<file path="src/rtl/shift_unit_seq.sv">
// Multi-cycle shift unit: LSL/LSR/ASR/ROL, up to STEP bits per clock.
// Optional sticky LSL overflow flag on out_ovf when SHIFT_OVF_EN is defined.
module shift_unit_seq #(
   parameter  int WIDTH = 8,
   parameter  int STEP  = 1,
   localparam int AMT_W = $clog2(WIDTH)
) (
   input  logic             clk,
   input  logic             rst_n,
   input  logic             in_valid,
   output logic             in_ready,
   input  logic [WIDTH-1:0] in_data,
   input  logic [AMT_W-1:0] in_amt,
   input  logic [1:0]       in_mode,
   output logic             out_valid,
   input  logic             out_ready,
   output logic [WIDTH-1:0] out_data
`ifdef SHIFT_OVF_EN
   ,
   output logic             out_ovf
`endif
);

   typedef enum logic [1:0] {
      S_IDLE,
      S_SHIFT,
      S_DONE
   } state_t;

   localparam logic [AMT_W-1:0] STEP_A = AMT_W'(STEP);

   state_t           r_state;
   state_t           w_next;
   logic [WIDTH-1:0] r_data;
   logic [WIDTH-1:0] w_shift;
   logic [1:0]       r_mode;
   logic [AMT_W-1:0] r_rem;
   logic [AMT_W-1:0] w_k;
   logic [AMT_W-1:0] w_kinv;
   logic             w_accept;
   logic             w_shifting;

   assign w_accept   = in_valid && (r_state == S_IDLE);
   assign w_shifting = (r_state == S_SHIFT);

   // WIDTH is a power of two, so WIDTH-k wraps cleanly in AMT_W bits
   always_comb begin
      w_k    = (r_rem < STEP_A) ? r_rem : STEP_A;
      w_kinv = '0 - w_k;
   end

   always_comb begin
      w_shift = r_data;
      unique case (r_mode)
         2'b00: w_shift = r_data << w_k;
         2'b01: w_shift = r_data >> w_k;
         2'b10: w_shift = $signed(r_data) >>> w_k;
         2'b11: w_shift = (r_data << w_k) | (r_data >> w_kinv);
      endcase
   end

   always_ff @(posedge clk or negedge rst_n) begin
      if (!rst_n) begin
         r_state <= S_IDLE;
      end else begin
         r_state <= w_next;
      end
   end

   always_comb begin
      w_next = r_state;
      unique case (r_state)
         S_IDLE: begin
            if (in_valid) begin
               w_next = (in_amt == '0) ? S_DONE : S_SHIFT;
            end
         end
         S_SHIFT: begin
            if (r_rem == w_k) begin
               w_next = S_DONE;
            end
         end
         S_DONE: begin
            if (out_ready) begin
               w_next = S_IDLE;
            end
         end
         default: w_next = S_IDLE;
      endcase
   end

   always_ff @(posedge clk or negedge rst_n) begin
      if (!rst_n) begin
         r_data <= '0;
         r_mode <= '0;
         r_rem  <= '0;
      end else if (w_accept) begin
         r_data <= in_data;
         r_mode <= in_mode;
         r_rem  <= in_amt;
      end else if (w_shifting) begin
         r_data <= w_shift;
         r_rem  <= r_rem - w_k;
      end
   end

`ifdef SHIFT_OVF_EN
   logic r_ovf;
   logic w_lost;

   // top k bits of the working value leave through the MSB this cycle
   assign w_lost = (r_mode == 2'b00) && (w_k != '0)
                   && ((r_data >> w_kinv) != '0);

   always_ff @(posedge clk or negedge rst_n) begin
      if (!rst_n) begin
         r_ovf <= 1'b0;
      end else if (w_accept) begin
         r_ovf <= 1'b0;
      end else if (w_shifting && w_lost) begin
         r_ovf <= 1'b1;
      end
   end

   assign out_ovf = r_ovf;
`endif

   assign in_ready  = (r_state == S_IDLE);
   assign out_valid = (r_state == S_DONE);
   assign out_data  = r_data;

endmodule

</file>
<file path="config.mk">
export PLATFORM = ihp-sg13g2
export DESIGN_NAME = shift_unit_seq
export DESIGN_NICKNAME = d
export VERILOG_FILES = /design/src/rtl/shift_unit_seq.sv
export SDC_FILE = /design/constraint.sdc
export NUM_CORES = 1
export LEC_CHECK = 0
export BUFFER_PORTS_ARGS = -buffer_cell sg13g2_buf_1
export CAP_MARGIN = 20
export CORE_MARGIN = 20
export CORE_UTILIZATION = 30
export DETAILED_ROUTE_END_ITERATION = 7
export PLACE_DENSITY = 0.51
export SETUP_SLACK_MARGIN = 0.2
export SYNTH_ARGS = -nofsm -noshare
export SYNTH_HDL_FRONTEND = slang
export SYNTH_SLANG_ARGS = --single-unit
</file>
<file path="constraint.sdc">
create_clock -name clk -period 2 [get_ports clk]
set_input_delay 0.5 -clock clk [delete_from_list [all_inputs] [get_ports clk]]
set_output_delay 0.5 -clock clk [all_outputs]
set_load 0.05 [all_outputs]
</file>
<file path="ihp-sg13g2_excerpts/config.mk">
# From ihp-sg13g2/config.mk (excerpt)
# The design's config.mk overrides what is set with ?=.
export DONT_USE_CELLS += \
sg13g2_lgcp_1 \
sg13g2_sighold \
sg13g2_slgcp_1 \
sg13g2_dfrbp_2
export MIN_ROUTING_LAYER    ?= Metal2
export MAX_ROUTING_LAYER    ?= Metal5
</file>
<file path="ihp-sg13g2_excerpts/tech.lef">
# From ihp-sg13g2/lef/sg13g2_tech.lef (excerpt)
LAYER Metal2
  TYPE ROUTING ;
  DIRECTION VERTICAL ;
  PITCH 0.48 ;
  WIDTH 0.20 ;
END Metal2
LAYER Metal3
  TYPE ROUTING ;
  DIRECTION HORIZONTAL ;
  PITCH 0.42 ;
  WIDTH 0.20 ;
END Metal3
LAYER Metal4
  TYPE ROUTING ;
  DIRECTION VERTICAL ;
  PITCH 0.48 ;
  WIDTH 0.20 ;
END Metal4
LAYER Metal5
  TYPE ROUTING ;
  DIRECTION HORIZONTAL ;
  PITCH 0.42 ;
  WIDTH 0.20 ;
END Metal5
# From ihp-sg13g2/lef/sg13g2_stdcell.lef (excerpt)
SITE CoreSite
  CLASS CORE ;
  SIZE 0.48 BY 3.78 ;
END CoreSite
</file>
<file path="ihp-sg13g2_excerpts/setRC.tcl">
# From ihp-sg13g2/setRC.tcl (excerpt)
# kohm/um and pF/um, for estimates until the routed wires are extracted.
set_layer_rc -layer Metal2 -resistance 2.53519E-03 -capacitance 1.69121E-04
set_layer_rc -layer Metal3 -resistance 1.54329E-03 -capacitance 1.82832E-04
set_layer_rc -layer Metal4 -resistance 6.31424E-04 -capacitance 1.66454E-04
set_layer_rc -layer Metal5 -resistance 6.84051E-04 -capacitance 8.57431E-05
set_wire_rc -signal -resistance 2.07259E-03 -capacitance 1.73072E-04
set_wire_rc -clock -resistance 2.48603E-03 -capacitance 1.44812E-04
</file>
<file path="ihp-sg13g2_excerpts/cells.lib">
/* Excerpt of the cell library that the flow read, with its values unchanged. Cells: for some kinds
   of gate, the type with the most total area after synthesis of the first run. Some cells of the
   worst setup path after synthesis of the first run are included. Delay tables are given for some
   arcs of that path, cut to the rows and columns near its slews and loads. Where several tables fit
   an arc's edges, the slowest sets its delay; tables that set no delay on this path are left out.
   Other cells, attributes and tables are omitted. */
/* ihp-sg13g2/lib/sg13g2_stdcell_typ_1p20V_25C.lib */
library (sg13g2_stdcell_typ_1p20V_25C) {
  delay_model : table_lookup;
  capacitive_load_unit (1,pf);
  leakage_power_unit : "1pW";
  time_unit : "1ns";
  voltage_unit : "1V";
  nom_temperature : 25;
  nom_voltage : 1.2;
  operating_conditions (sg13g2_stdcell_typ_1p20V_25C) {
    process : 1;
    temperature : 25;
    voltage : 1.2;
  }
  lu_table_template (TIMING_DELAY_7x7ds1) {
    variable_1 : input_net_transition;
    variable_2 : total_output_net_capacitance;
  }
  cell (sg13g2_and2_1) {
    area : 9.072;
    pin (X) {
      direction : "output";
      function : "(A*B)";
      timing () {
        related_pin : "B";
        timing_sense : positive_unate;
        timing_type : combinational;
        cell_rise (TIMING_DELAY_7x7ds1) {
          index_1 ("0.3294, 0.6408");
          index_2 ("0.001, 0.0234, 0.039");
          values ( \
            "0.153264, 0.226618, 0.270243", \
            "0.194895, 0.275986, 0.319144" \
          );
        }
      }
    }
    pin (A) {
      direction : "input";
      capacitance : 0.00254256;
      rise_capacitance : 0.00254437;
      fall_capacitance : 0.00254074;
    }
    pin (B) {
      direction : "input";
      capacitance : 0.00253612;
      rise_capacitance : 0.0025895;
      fall_capacitance : 0.00248274;
    }
  }
  cell (sg13g2_buf_2) {
    area : 9.072;
    pin (X) {
      direction : "output";
      function : "A";
      timing () {
        related_pin : "A";
        timing_sense : positive_unate;
        timing_type : combinational;
        cell_rise (TIMING_DELAY_7x7ds1) {
          index_1 ("0.0186, 0.0966");
          index_2 ("0.001, 0.0468");
          values ( \
            "0.0560683, 0.126202", \
            "0.0935084, 0.164723" \
          );
        }
      }
    }
    pin (A) {
      direction : "input";
      capacitance : 0.00261926;
      rise_capacitance : 0.002663;
      fall_capacitance : 0.00257552;
    }
  }
  cell (sg13g2_dfrbpq_1) {
    area : 48.9888;
    cell_leakage_power : 510.516;
    pin (Q) {
      direction : "output";
      function : "IQ";
      timing () {
        related_pin : "CLK";
        timing_sense : non_unate;
        timing_type : rising_edge;
        cell_fall (TIMING_DELAY_7x7ds1) {
          index_1 ("0.0186, 0.0966");
          index_2 ("0.001, 0.0234");
          values ( \
            "0.154285, 0.209118", \
            "0.191894, 0.246853" \
          );
        }
      }
    }
    pin (CLK) {
      direction : "input";
      capacitance : 0.00276968;
      rise_capacitance : 0.00296935;
      fall_capacitance : 0.00253673;
    }
    pin (D) {
      direction : "input";
      capacitance : 0.00141962;
      rise_capacitance : 0.00140953;
      fall_capacitance : 0.00142972;
    }
    pin (RESET_B) {
      direction : "input";
      capacitance : 0.00508666;
      rise_capacitance : 0.00509659;
      fall_capacitance : 0.00507838;
    }
    ff (IQ,IQN) {
      clear : "RESET_B'";
      clocked_on : "CLK";
      next_state : "D";
    }
  }
  cell (sg13g2_mux2_2) {
    area : 19.9584;
    pin (X) {
      direction : "output";
      function : "(!S*A0)+(S*A1)";
      timing () {
        related_pin : "S";
        timing_sense : negative_unate;
        timing_type : combinational;
        when : "(A0 * !A1)";
        cell_fall (TIMING_DELAY_7x7ds1) {
          index_1 ("0.0186, 0.0966");
          index_2 ("0.001, 0.0468");
          values ( \
            "0.15996, 0.238554", \
            "0.193317, 0.272163" \
          );
        }
      }
    }
    pin (A0) {
      direction : "input";
      capacitance : 0.00277208;
      rise_capacitance : 0.00281155;
      fall_capacitance : 0.0027326;
    }
    pin (A1) {
      direction : "input";
      capacitance : 0.00287527;
      rise_capacitance : 0.00291488;
      fall_capacitance : 0.00283566;
    }
    pin (S) {
      direction : "input";
      capacitance : 0.00504218;
      rise_capacitance : 0.0050886;
      fall_capacitance : 0.00499575;
    }
  }
  cell (sg13g2_nor2_1) {
    area : 7.2576;
    cell_leakage_power : 82.9235;
    pin (Y) {
      direction : "output";
      function : "!(A+B)";
    }
    pin (A) {
      direction : "input";
      capacitance : 0.00304068;
      rise_capacitance : 0.00301218;
      fall_capacitance : 0.00306918;
    }
    pin (B) {
      direction : "input";
      capacitance : 0.00291906;
      rise_capacitance : 0.00299277;
      fall_capacitance : 0.00284534;
    }
  }
  cell (sg13g2_o21ai_1) {
    area : 9.072;
    cell_leakage_power : 126.64;
    pin (Y) {
      direction : "output";
      function : "!((A1+A2)*B1)";
    }
    pin (A1) {
      direction : "input";
      capacitance : 0.00337155;
      rise_capacitance : 0.00346418;
      fall_capacitance : 0.00327892;
    }
    pin (A2) {
      direction : "input";
      capacitance : 0.0033406;
      rise_capacitance : 0.00352754;
      fall_capacitance : 0.00315366;
    }
    pin (B1) {
      direction : "input";
      capacitance : 0.00320963;
      rise_capacitance : 0.00329962;
      fall_capacitance : 0.00311964;
    }
  }
}
</file>
Word-level counts from Yosys, hierarchy flattened
Cells that the tools add are included.
{"block": "totals", "register_bits": 15, "inputBits": 17}
{"block": "classes", "n_addsub": 2, "magnitude_cmp": 1, "eq_ne": 9, "shift": 4, "muxes": 11, "bitwise": 1, "reduce_logical": 6}
{"operator": "$pmux W8 S4", "n": 1}
{"operator": "$mux W8", "n": 2}
{"operator": "$shr A8 B3 Y8", "n": 2}
{"operator": "$mux W3", "n": 3}
{"operator": "$mux W2", "n": 4}
{"operator": "$or A8 B8 Y8", "n": 1}
{"operator": "$shl A8 B3 Y8", "n": 1}
{"operator": "$sshr A8 B3 Y8", "n": 1}
{"operator": "$eq A2 B2 Y1 const B", "n": 3}
{"operator": "$pmux W2 S3", "n": 1}
{"operator": "$eq A2 B1 Y1 const B", "n": 2}
{"operator": "$logic_not A2 Y1", "n": 2}
{"operator": "$ne A2 B1 Y1 const B", "n": 2}
{"operator": "$eq A3 B3 Y1", "n": 1}
{"operator": "$logic_not A3 Y1", "n": 1}
{"operator": "$lt A3 B1 Y1 const B", "n": 1}
{"operator": "$reduce_and A3 Y1", "n": 1}
{"operator": "$sub A1 B3 Y3 const A", "n": 1}
{"operator": "$sub A3 B3 Y3", "n": 1}
{"operator": "$ne A2 B2 Y1 const B", "n": 1}
{"operator": "$reduce_bool A2 Y1", "n": 1}
{"operator": "$logic_and A1 B1 Y1", "n": 1}

Logic depth before layout (Yosys ltp)
Gate-level depths: netlist of the first run.
{"block": "depth", "ltp_word": 8, "mapped_depth": 5}

Worst setup path after synthesis of the first run
Ideal clock, no wire load.
{"block": "synth_path", "kind": "register to register", "start": "register r_state[0]", "end": "register r_mode[0]", "arrival_ps": 1047, "slack_ps": 830, "stages_incl_launch_ff": 5, "path_buffers": 1, "synth_period_minus_slack_ps": 1170, "cell_sequence": "dfrbpq_1 nor2_1 and2_1 buf_2 mux2_2"}
{"block": "synth_between", "elab_chain_cells": 2}
{"item": "start, declared", "line": "32", "rtl": "state_t r_state;"}
{"item": "start signal, assigned", "line": "66", "rtl": "r_state <= w_next;"}
{"item": "$logic_not A2 Y1"}
{"item": "net in_ready", "line": "11", "rtl": "output logic in_ready,"}
{"item": "$logic_and A1 B1 Y1", "line": "43", "rtl": "assign w_accept = in_valid && (r_state == S_IDLE);"}
{"item": "end signal, assigned", "line": "99", "rtl": "r_mode <= in_mode;"}
{"item": "end, declared", "line": "36", "rtl": "logic [1:0] r_mode;"}
The timed path passes the listed nets, and every way through them passes these cells.
A chain may end at the register's enable or synchronous reset.

Worst setup path in the final report of the first run
{"block": "layout_path", "start": "register r_state[0]", "end": "output in_ready"}
{"block": "layout_between", "elab_chain_cells": 1}
{"item": "$logic_not A2 Y1", "line": "128", "rtl": "assign in_ready = (r_state == S_IDLE);"}
{"item": "end, declared", "line": "11"}
Every way passes these cells.

Cells and area after synthesis of the first run, for the excerpt's cell types
{"lib_cell": "dfrbpq_1", "n": 15, "total_area_um2": 734.8}
{"lib_cell": "o21ai_1", "n": 11, "total_area_um2": 99.8}
{"lib_cell": "nor2_1", "n": 13, "total_area_um2": 94.3}
{"lib_cell": "mux2_2", "n": 1, "total_area_um2": 20.0}
{"lib_cell": "and2_1", "n": 2, "total_area_um2": 18.1}
{"lib_cell": "buf_2", "n": 1, "total_area_um2": 9.1}
{"lib_cell": "other types (17)", "n": 53, "total_area_um2": 553.2}
{"lib_cell": "total", "n": 96, "total_area_um2": 1529.4}

Cell delays on the worst setup path before layout of the first run
Ideal clock, no wire load.
{"block": "synth_launch", "kind": "register to register", "launch_clock_arrival_ns": 0.0000}
{"lib_cell": "dfrbpq_1", "pins": "CLK -> Q", "edges": "rise -> fall", "in_slew_ns": 0.0000, "fanout": 7, "load_pF": 0.0201, "arc_delay_ns": 0.1920, "out_arrival_ns": 0.1920}
{"lib_cell": "nor2_1", "pins": "A -> Y", "edges": "fall -> rise", "in_slew_ns": 0.0692, "fanout": 4, "load_pF": 0.0588, "arc_delay_ns": 0.3973, "out_arrival_ns": 0.5893}
{"lib_cell": "and2_1", "pins": "B -> X", "edges": "rise -> rise", "in_slew_ns": 0.4918, "fanout": 1, "load_pF": 0.0027, "arc_delay_ns": 0.1807, "out_arrival_ns": 0.7701}
{"lib_cell": "buf_2", "pins": "A -> X", "edges": "rise -> rise", "in_slew_ns": 0.0380, "fanout": 6, "load_pF": 0.0228, "arc_delay_ns": 0.0989, "out_arrival_ns": 0.8690}
{"lib_cell": "mux2_2", "pins": "S -> X", "edges": "rise -> fall", "in_slew_ns": 0.0579, "fanout": 1, "load_pF": 0.0014, "arc_delay_ns": 0.1775, "out_arrival_ns": 1.0465}
{"block": "synth_capture", "arrival_ns": 1.0465, "t_required_ns": 1.8770, "slack_ns": 0.8304}

==> results.yml, run 1 <==
logic_synthesis:
  mappedNetlistNets: 113
  synth_compound_area_share_pct: 17.1
  synth-warning-count: 1
  synthesis.area_mm2: 0.00153
  parity_gate_share_of_the_synthesized_area_counting_xor_and_xnor_cells_pct: 0.949
  syn_inst: 96
  avgSynthCellArea_um2: 15.9
  postSynthRegisterBits: 15
  synth_simple_gate_area_share_pct: 20.4
  largest_family_of_logic_cells_by_synthesized_area: "simple AND/OR/NAND/NOR gates"
  yosysSeqAreaShare_pct: 48.0
  netlist_cell_types: 23
  multiplexer_share_of_the_synthesized_area_pct: 7.24
power_and_ir_drop:
  power.ir.vdd_worst_mv: 4.44
  p_int_mw: 0.944
  power.sequential.fraction_pct: 45.6
  total_leakage_power_nw: 196
  power_switching_share_pct: 37.7
  clock_power_share_pct: 10.9
  fin_total_pwr_mw: 1.52
  combPwrFrac_pct: 43.5
  power_density_normalized_to_cell_area_mw_per_mm2: 856
  net-switching-power_mw: 0.572
detailed_routing:
  drt_first_iter_violations: 25
  drt_wl_total_um: 3070
  drt-pass1-iter-count: 4
  viasPerCell: 5.51
  drt-wirelength-per-cell_um: 24.0
  ant_nets: 0
  num_vias: 705
  detail_route.drc_violations: 0
place:
  dp.final_hpwl_um: 2420
  port_buffers: 26
  globalplace.congestion: 0.494
clocking:
  post_cts.repair.setup_buffers: 0
  clock_tree.root_cell: "sg13g2_buf_4"
  max-clock-path-buffers: 2
  tritoncts.num_buffers: 5
  clock_transition_time_at_the_flip_flop_clock_pins_of_the_worst_setup_and_hold_paths_ns: 0.04
  clock_latency_ns: 0.18
  postCtsHoldBufs: 0
  h-tree-depth: 2
  ctsResizeCount: 0
  cts_num_sinks: 15
  tritoncts_clock_tree: "done"
global_routing:
  grt_use_total_pct: 3.82
  grt-ovfl-total: 0
  grt_start_max_net_pins: 9
  grt_antenna_before_repair: 0
  grt_pass1_wl_um: 4970
  grt_pass1_vias: 772
setup_path:
  cp_slowest_stage_delay_ns: 0.24
  setup.worst_path.end_class: "primary output"
  cp_max_fanout: 7
  crit_chain: "nor2_1, buf_1"
  arrival_ns: 0.80
  worst_path_max_delay_cell: "sg13g2_buf_1"
  timing_worst_setup_path_type: "reg -> out"
  worstPathRequired_ns: 1.50
  startpoint_type_of_the_worst_setup_path: "register"
  timing.critical_path.max_delay_family: "buffers and inverters"
  worstPathBufferInverterCount: 1
floorplan:
  taps: 0
  rows: 18
  die_height_um: 111
  die-width_um: 111
  io_pins: 27
  dieArea_mm2: 0.0124
  initial_core_util_pct: 31.6
  core_mm2: 0.00483
sta:
  report.final.setup_viol: 0
  fanout_violations: 0
  maxSlewViolCount: 0
  clock-skew-final_ns: 0.00372
  timing.final.crit_period_ns: 1.30
  hold_viol: 0
  final_min_period_over_clock_period_pct: 65.1
  maxSlewHeadroom_pct: 89.9
  max_freq_ghz: 0.768
  rsz0062_at_grt: "false"
  totalNegativeSetupSlack_ns: 0
  worstMarginPinSlew_ns: 0.253
worst_hold_path:
  type_of_the_most_critical_hold_path: "reg -> reg"
finish:
  drive_above_1_share_pct: 6.25
  diode_count: 0
  fin_nets: 146
  commonest_non_fill_non_tap_cells_in_the_layout: "sg13g2_buf_1, sg13g2_dfrbpq_1, sg13g2_nor2_1, sg13g2_o21ai_1"
  area.growth.synth_to_final_pct: 15.8
  most_common_cell_after_layout_fill_and_taps_aside: "sg13g2_buf_1"
status:
  status: "complete, no violations"
run:
  max_cap_viol_count: 0
[synthesized netlist by cell type]
master / count / area [um^2]
sg13g2_dfrbpq_1: 15 / 735
sg13g2_nor2_1: 13 / 94.3
sg13g2_o21ai_1: 11 / 99.8
sg13g2_nand2_1: 10 / 72.6
sg13g2_inv_1: 9 / 49.0
sg13g2_a221oi_1: 6 / 87.1
sg13g2_mux2_1: 5 / 90.7
sg13g2_a22oi_1: 4 / 43.4
sg13g2_nand2b_1: 4 / 36.3
sg13g2_nor2b_1: 3 / 27.2
sg13g2_a21oi_1: 2 / 18.1
sg13g2_and2_1: 2 / 18.1
sg13g2_nor3_1: 2 / 18.1
sg13g2_a21o_1: 1 / 12.7
sg13g2_buf_2: 1 / 9.07
sg13g2_buf_4: 1 / 14.5
sg13g2_buf_8: 1 / 23.6
sg13g2_mux2_2: 1 / 20.0
sg13g2_nand3_1: 1 / 9.07
sg13g2_nor2_2: 1 / 10.9
sg13g2_nor3_2: 1 / 16.3
sg13g2_or2_1: 1 / 9.07
sg13g2_xnor2_1: 1 / 14.5
[cells by family (layout without fill, tap and decap cells)]
group	Yosys count	in the layout
flip-flops	15	15
buffers and inverters	12	44
AO/OA/AOI/OAI	24	24
multiplexers	6	6
AND/OR/NAND/NOR	38	38
XOR/XNOR	1	1
[registers in the layout, summed over array words and instances, names as in the netlist]
signal    flops
r_mode        2
out_data      8
r_rem         3
r_state       2
[power by group through the flow]
stage | sequential, mW | clock [mW] | combinational [mW]
final | 0.692 | 0.165 | 0.659
after floorplan | 0.798 | 0 | 0.451
after CTS | 0.696 | 0.170 | 0.667
after global routing | 0.709 | 0.181 | 0.730
after global placement | 0.697 | 0 | 0.662
after detailed placement | 0.699 | 0 | 0.665
[final cells by class]
cell class                 instances  area (um^2)
sequential                        15          735
multi-input combinational         69          699
clock buffer                       5         72.6
timing repair buffer              29          210
fill                             325         3060
inverter                           9         49.0
clock inverter                     1         5.44
[worst reg2reg max path, delay by kind of cell, from the launching register on]
kind          cells  stage delay [ns]
mux               2             0.31
simple gates      2             0.40
flops             1             0.24
[final timing paths]
| check | start | end | slack [ns] | depth (start not counted) |
|---|---|---|---|---|
| max | r_state[0]$_DFFE_PN0P_ | in_ready | 0.70 | 2 |
| min | out_data[6]$_DFFE_PN0P_ | out_data[6]$_DFFE_PN0P_ | 0.33 | 2 |
| max reg2reg | r_state[0]$_DFFE_PN0P_ | out_data[1]$_DFFE_PN0P_ | 0.93 | 4 |
| min reg2reg | out_data[6]$_DFFE_PN0P_ | out_data[6]$_DFFE_PN0P_ | 0.33 | 2 |
| max in group asynchronous | rst_n | out_data[4]$_DFFE_PN0P_ | 1.03 | 2 |
| min in group asynchronous | rst_n | r_rem[0]$_DFFE_PN0P_ | 0.67 | 1 |
[metal layers]
layer / up-vias / wire length [um] / global-route usage [%]
Metal1: 404 / - / -
Metal2: 297 / 1680 / 9.91
Metal3: 4 / 1380 / 5.90
Metal4: 0 / 15 / 0
Metal5: - / 0 / 0
[stage by stage]
step | utilization [%] | cells | setup WS [ns] | area [um^2] | hold slack, ns
2_1_floorplan | - | 96 | 0.830 | 1530 | 0.312
4_1_cts | 36.6 | 128 | 0.689 | 1770 | 0.333
6_report | 36.6 | 128 | 0.698 | 1770 | 0.329
5_1_grt | 36.6 | 128 | 0.618 | 1770 | 0.343
3_3_place_gp | 35.0 | 122 | 0.804 | 1690 | 0.325
3_5_place_dp | 35.0 | 122 | 0.774 | 1690 | 0.322
No activity file was read; power rests on OpenSTA's default activity.
==> inputs of run 2 (changes only) <==
==> constraint.sdc (replaced) <==
create_clock -name clk -period 1.3 [get_ports clk]
set_input_delay 0.325 -clock clk [delete_from_list [all_inputs] [get_ports clk]]
set_output_delay 0.325 -clock clk [all_outputs]
set_load 0.05 [all_outputs]
==> run 2 against run 1 <==
Compared with the run above: clock skew about the same; clock power increased by 54%; count of clock-buffer cells in the layout unchanged; global-route usage increased by 0.11 points; wire length increased by 4.2%; worst setup slack got worse by 0.42 ns; via count increased by 6.4%; critical path type unchanged; highest routed layer unchanged.
==> results.yml, run 2 (synthesis results as in run 1) <==
status:
  status: "complete, no violations"
sta:
  final_min_period_over_clock_period_pct: 78.3
  clock-skew-final_ns: 0.00355
  totalNegativeSetupSlack_ns: 0
  hold_viol: 0
  report.final.setup_viol: 0
  fanout_violations: 0
  timing.final.crit_period_ns: 1.02
  max_freq_ghz: 0.983
  rsz0062_at_grt: "false"
  timing.final.ws_setup_ns: 0.283
  maxSlewViolCount: 0
  maxSlewHeadroom_pct: 90.6
  worstMarginPinSlew_ns: 0.237
finish:
  final_core_util_pct: 37.3
  most_common_cell_after_layout_fill_and_taps_aside: "sg13g2_buf_1"
  max_ffs_per_register: 8
  multi_input_gate_area_in_the_final_layout_um2: 702
  fin_nets: 148
  diode_count: 0
  fin_area_mm2: 0.00180
  area.growth.synth_to_final_pct: 17.9
  drive_above_1_share_pct: 10.8
  seq_area_um2: 737
  layout.filler_cells: 336
  commonest_non_fill_non_tap_cells_in_the_layout: "sg13g2_buf_1, sg13g2_dfrbpq_1, sg13g2_nor2_1, sg13g2_o21ai_1"
floorplan:
  die_height_um: 111
  die-width_um: 111
  initial_core_util_pct: 31.6
  taps: 0
  dieArea_mm2: 0.0124
  io_pins: 27
  rows: 18
  core_mm2: 0.00483
detailed_routing:
  detail_route.drc_violations: 0
  num_vias: 750
  drt_wl_total_um: 3200
  viasPerCell: 5.77
  drt-wirelength-per-cell_um: 24.6
  ant_nets: 0
  drt_first_iter_violations: 19
  drt-pass1-iter-count: 4
clocking:
  clock_transition_time_at_the_flip_flop_clock_pins_of_the_worst_setup_and_hold_paths_ns: 0.04
  h-tree-depth: 2
  clock_tree.root_cell: "sg13g2_buf_4"
  tritoncts_clock_tree: "done"
  clock_latency_ns: 0.19
  max-clock-path-buffers: 2
  tritoncts.num_buffers: 5
  cts_num_sinks: 15
  postCtsHoldBufs: 0
setup_path:
  setup.worst_path.end_class: "primary output"
  cp_slowest_stage_delay_ns: 0.21
  worst_path_max_delay_cell: "sg13g2_dfrbpq_2"
  timing_worst_setup_path_type: "reg -> out"
  crit_chain: "inv_1, nor2_1, buf_4"
  worstPathRequired_ns: 0.98
  arrival_ns: 0.69
  timing.critical_path.max_delay_family: "flip-flops"
  startpoint_type_of_the_worst_setup_path: "register"
  cp_max_fanout: 5
  worstPathBufferInverterCount: 2
global_routing:
  grt_pass1_wl_um: 5070
  grt_start_max_net_pins: 9
  grt-ovfl-total: 0
  grt_pass1_vias: 796
  grt_antenna_before_repair: 0
  grt_use_total_pct: 3.93
place:
  port_buffers: 26
  globalplace.congestion: 0.491
  pre_cts_slack_ns: 0.232
  placed_cell_area_mm2: 0.00171
  dp.final_hpwl_um: 2570
run:
  max_cap_viol_count: 0
power_and_ir_drop:
  power_density_normalized_to_cell_area_mw_per_mm2: 1320
  total_leakage_power_nw: 193
  fin_total_pwr_mw: 2.39
  power.ir.vdd_worst_mv: 10.7
worst_hold_path:
  type_of_the_most_critical_hold_path: "in -> reg"
==> run 2: cell types whose count changed in the layout (fill, tap and decap cells not counted) <==
| cell | change |
|---|---|
| sg13g2_buf_2 | +3 |
| sg13g2_dfrbpq_1 | -1 |
| sg13g2_buf_1 | -2 |
| sg13g2_buf_4 | +1 |
| sg13g2_nor2_1 | -1 |
| sg13g2_nor2_2 | +1 |
| sg13g2_dfrbpq_2 | +1 |
==> run 2: worst paths after layout <==
| path | startpoint | cells past startpoint | endpoint | slack, ns |
|---|---|---|---|---|
| worst max-delay path | r_state[1]$_DFFE_PN0P_ | 3 | out_valid | 0.28 |
| worst min-delay path | in_amt[2] | 3 | r_rem[2]$_DFFE_PN0P_ | 0.31 |
| worst max register to register | r_mode[0]$_DFFE_PN0P_ | 5 | out_data[2]$_DFFE_PN0P_ | 0.31 |
| worst min register to register | out_data[4]$_DFFE_PN0P_ | 2 | out_data[4]$_DFFE_PN0P_ | 0.34 |
| max in group asynchronous | rst_n | 2 | out_data[5]$_DFFE_PN0P_ | 0.58 |
| min in group asynchronous | rst_n | 1 | r_state[1]$_DFFE_PN0P_ | 0.50 |
==> run 2: layout make-up <==
type,count,share of cell area [%]
clock buffer,5,4.02
sequential,15,40.8
timing repair buffer,31,13.2
multi-input combinational,69,38.9
clock inverter,1,0.302
inverter,9,2.72
==> run 2: metrics by stage <==
stage	hold slack, ns	instances
2_1_floorplan	0.312	96
3_3_place_gp	0.320	124
3_5_place_dp	0.324	124
4_1_cts	0.300	130
5_1_grt	0.316	130
6_report	0.308	130
==> run 2: what timing repair did <==
| action | CTS | global route |
|---|---|---|
| pin swaps | 0 | 0 |
| setup buffers | 0 | 0 |
| gates resized for setup | 1 | 3 |
| setup endpoints to repair | 1 | 2 |
==> run 2: power by group <==
part	switching (mW)	internal (mW)	total, mW
registers	0.134	0.934	1.07
clock network	0.111	0.143	0.254
logic	0.655	0.410	1.07
total	0.899	1.49	2.39
==> run 2: layer usage <==
metal / GRT usage [%] / wire [um]
Metal2: 9.94 / 1640
Metal4: 0 / 19
Metal5: 0 / 0
Metal3: 6.25 / 1530
==> run 2: worst register-to-register path: stages (launching register included) <==
cell             delay (ns)
sg13g2_dfrbpq_1        0.22
sg13g2_xnor2_1         0.11
sg13g2_buf_2           0.13
sg13g2_buf_1           0.16
sg13g2_a21oi_1         0.10
sg13g2_a221oi_1        0.14
==> inputs of run 3 (changes only) <==
==> constraint.sdc (replaced) <==
create_clock -name clk -period 1.05 [get_ports clk]
set_input_delay 0.2625 -clock clk [delete_from_list [all_inputs] [get_ports clk]]
set_output_delay 0.2625 -clock clk [all_outputs]
set_load 0.05 [all_outputs]
==> run 3 against run 2 <==
Compared with the run above: non-clock buffer count increased by 20; die area unchanged; via count increased by 11%; global-route usage increased by 0.29 points; power increased by 40%; combinational power increased by 57%; first-iteration DRC count increased by 140%; hold slack got worse by 0.060 ns; sequential share of layout area decreased by 4.6 points; final area increased by 14%.
==> results.yml, run 3 (synthesis results as in run 1) <==
clocking:
  clock_latency_ns: 0.18
  h-tree-depth: 2
  clock_tree.root_cell: "sg13g2_buf_4"
  clock_transition_time_at_the_flip_flop_clock_pins_of_the_worst_setup_and_hold_paths_ns: 0.04
  max-clock-path-buffers: 2
  postCtsHoldBufs: 0
  tritoncts_clock_tree: "done"
  tritoncts.num_buffers: 5
  cts_num_sinks: 15
detailed_routing:
  drt_first_iter_violations: 46
  ant_nets: 0
  num_vias: 834
  metal2_routed_wirelength_after_detailed_routing_um: 2000
  drt-pass1-iter-count: 4
  metal3WireLength_um: 1460
  wl_metal4_um: 12
  drt-wirelength-per-cell_um: 23.0
  drt_wl_total_um: 3470
  detail_route.drc_violations: 0
  viasPerCell: 5.52
floorplan:
  rows: 18
  dieArea_mm2: 0.0124
  die_height_um: 111
  die-width_um: 111
  io_pins: 27
  initial_core_util_pct: 31.6
  core_mm2: 0.00483
  taps: 0
global_routing:
  grt_use_total_pct: 4.21
  grt-ovfl-total: 0
  grt_antenna_before_repair: 0
  grt_pass1_vias: 878
  grt_pass1_wl_um: 5540
  grt_start_max_net_pins: 9
power_and_ir_drop:
  net-switching-power_mw: 1.22
  combPwrFrac_pct: 50.3
  power_switching_share_pct: 36.5
  clock_power_share_pct: 9.9
  p_int_mw: 2.12
  power_density_normalized_to_cell_area_mw_per_mm2: 1630
  power.sequential.fraction_pct: 39.7
  total_leakage_power_nw: 181
  power.ir.vdd_worst_mv: 8.18
worst_hold_path:
  type_of_the_most_critical_hold_path: "in -> reg"
  hold_start: "in_amt[2]"
sta:
  totalNegativeSetupSlack_ns: 0
  maxSlewViolCount: 0
  maxSlewHeadroom_pct: 91.4
  max_freq_ghz: 1.11
  timing.final.ws_setup_ns: 0.146
  worstMarginPinSlew_ns: 0.216
  report.final.setup_viol: 0
  final_min_period_over_clock_period_pct: 86.1
  clock-skew-final_ns: 0.00291
  timing.final.crit_period_ns: 0.904
  hold_viol: 0
  fanout_violations: 0
  rsz0062_at_grt: "true"
setup_path:
  timing_worst_setup_path_type: "reg -> out"
  worstPathRequired_ns: 0.79
  startpoint_type_of_the_worst_setup_path: "register"
  arrival_ns: 0.64
  cp_max_fanout: 5
  reg2reg_from: "r_mode[1]$_DFFE_PN0P_"
  setup.worst_path.end_class: "primary output"
  source_of_the_critical_timing_path: "r_state[0]$_DFFE_PN0P_"
place:
  pre_cts_slack_ns: 0.0856
  dp.final_hpwl_um: 2650
  port_buffers: 26
  globalplace.congestion: 0.486
run:
  max_cap_viol_count: 0
finish:
  diode_count: 0
  layout.filler_cells: 325
  max_ffs_per_register: 8
  area.growth.synth_to_final_pct: 34.3
  drive_above_1_share_pct: 25.8
  most_common_cell_after_layout_fill_and_taps_aside: "sg13g2_buf_1"
  seq_area_um2: 744
  fin_nets: 168
  multi_input_gate_area_in_the_final_layout_um2: 728
  commonest_non_fill_non_tap_cells_in_the_layout: "sg13g2_buf_1, sg13g2_buf_2, sg13g2_o21ai_1, sg13g2_nor2_1, sg13g2_dfrbpq_1"
status:
  status: "complete, no violations"
==> run 3: cell count changes in the layout (fill, tap and decap cells not counted), moves of 4 or more <==
cell	before	now
sg13g2_buf_2	3	12
sg13g2_dfrbpq_1	14	10
sg13g2_dfrbpq_2	1	5
sg13g2_buf_1	27	35
==> run 3: final timing paths <==
check	endpoint	slack [ns]	depth (start not counted)
max	in_ready	0.15	2
min reg2reg	out_data[0]$_DFFE_PN0P_	0.33	2
min	r_rem[2]$_DFFE_PN0P_	0.25	3
min in group asynchronous	r_mode[1]$_DFFE_PN0P_	0.41	2
max in group asynchronous	r_rem[2]$_DFFE_PN0P_	0.54	2
max reg2reg	out_data[1]$_DFFE_PN0P_	0.16	5
==> run 3: stage by stage <==
stage / instance area, um^2 / power (mW) / hold slack (ns) / utilization, % / std cells
finish: 2050 / 3.34 / 0.249 / 42.5 / 151
floorplan: 1550 / 2.42 / 0.312 / - / 96
detailed placement: 1750 / 2.70 / 0.328 / 36.2 / 128
global route: 2050 / 3.57 / 0.256 / 42.5 / 151
global placement: 1750 / 2.68 / 0.319 / 36.2 / 128
CTS: 1970 / 3.26 / 0.247 / 40.8 / 146
==> run 3: cell type report <==
type | instances | share of cell area [%]
Multi-Input combinational cell | 69 | 35.4
Clock inverter | 1 | 0.265
Inverter | 9 | 2.47
Clock buffer | 6 | 3.89
Sequential cell | 15 | 36.2
Timing Repair Buffer | 51 | 21.7
==> run 3: power by group through the flow <==
stage | Clock (mW) | Combinational, mW | Sequential, mW
after CTS | 0.343 | 1.59 | 1.32
after global routing | 0.372 | 1.84 | 1.36
after global placement | 0 | 1.34 | 1.34
after detailed placement | 0 | 1.36 | 1.34
final | 0.332 | 1.68 | 1.33
after floorplan | 0 | 0.880 | 1.54
==> run 3: timing repair <==
action / in CTS / in global routing
pin swaps: 8 / 8
setup buffers: 11 / 5
endpoints found under the setup margin: 18 / 20
gates cloned: 0 / 0
hold endpoints to repair: 0 / 0
resized for setup: 19 / 10
==> run 3: worst max-delay path: stages (launching register included) <==
cell and delay, ns:
sg13g2_dfrbpq_2 0.21, sg13g2_nor2_2 0.12, sg13g2_buf_8 0.12
==> run 3: metal layers <==
metal	share of wire [%]	GRT usage, %	vias up
Metal1	-	-	456
Metal5	0	0	-
Metal4	0.35	0	0
Metal3	42	6.31	4
Metal2	58	11.2	374
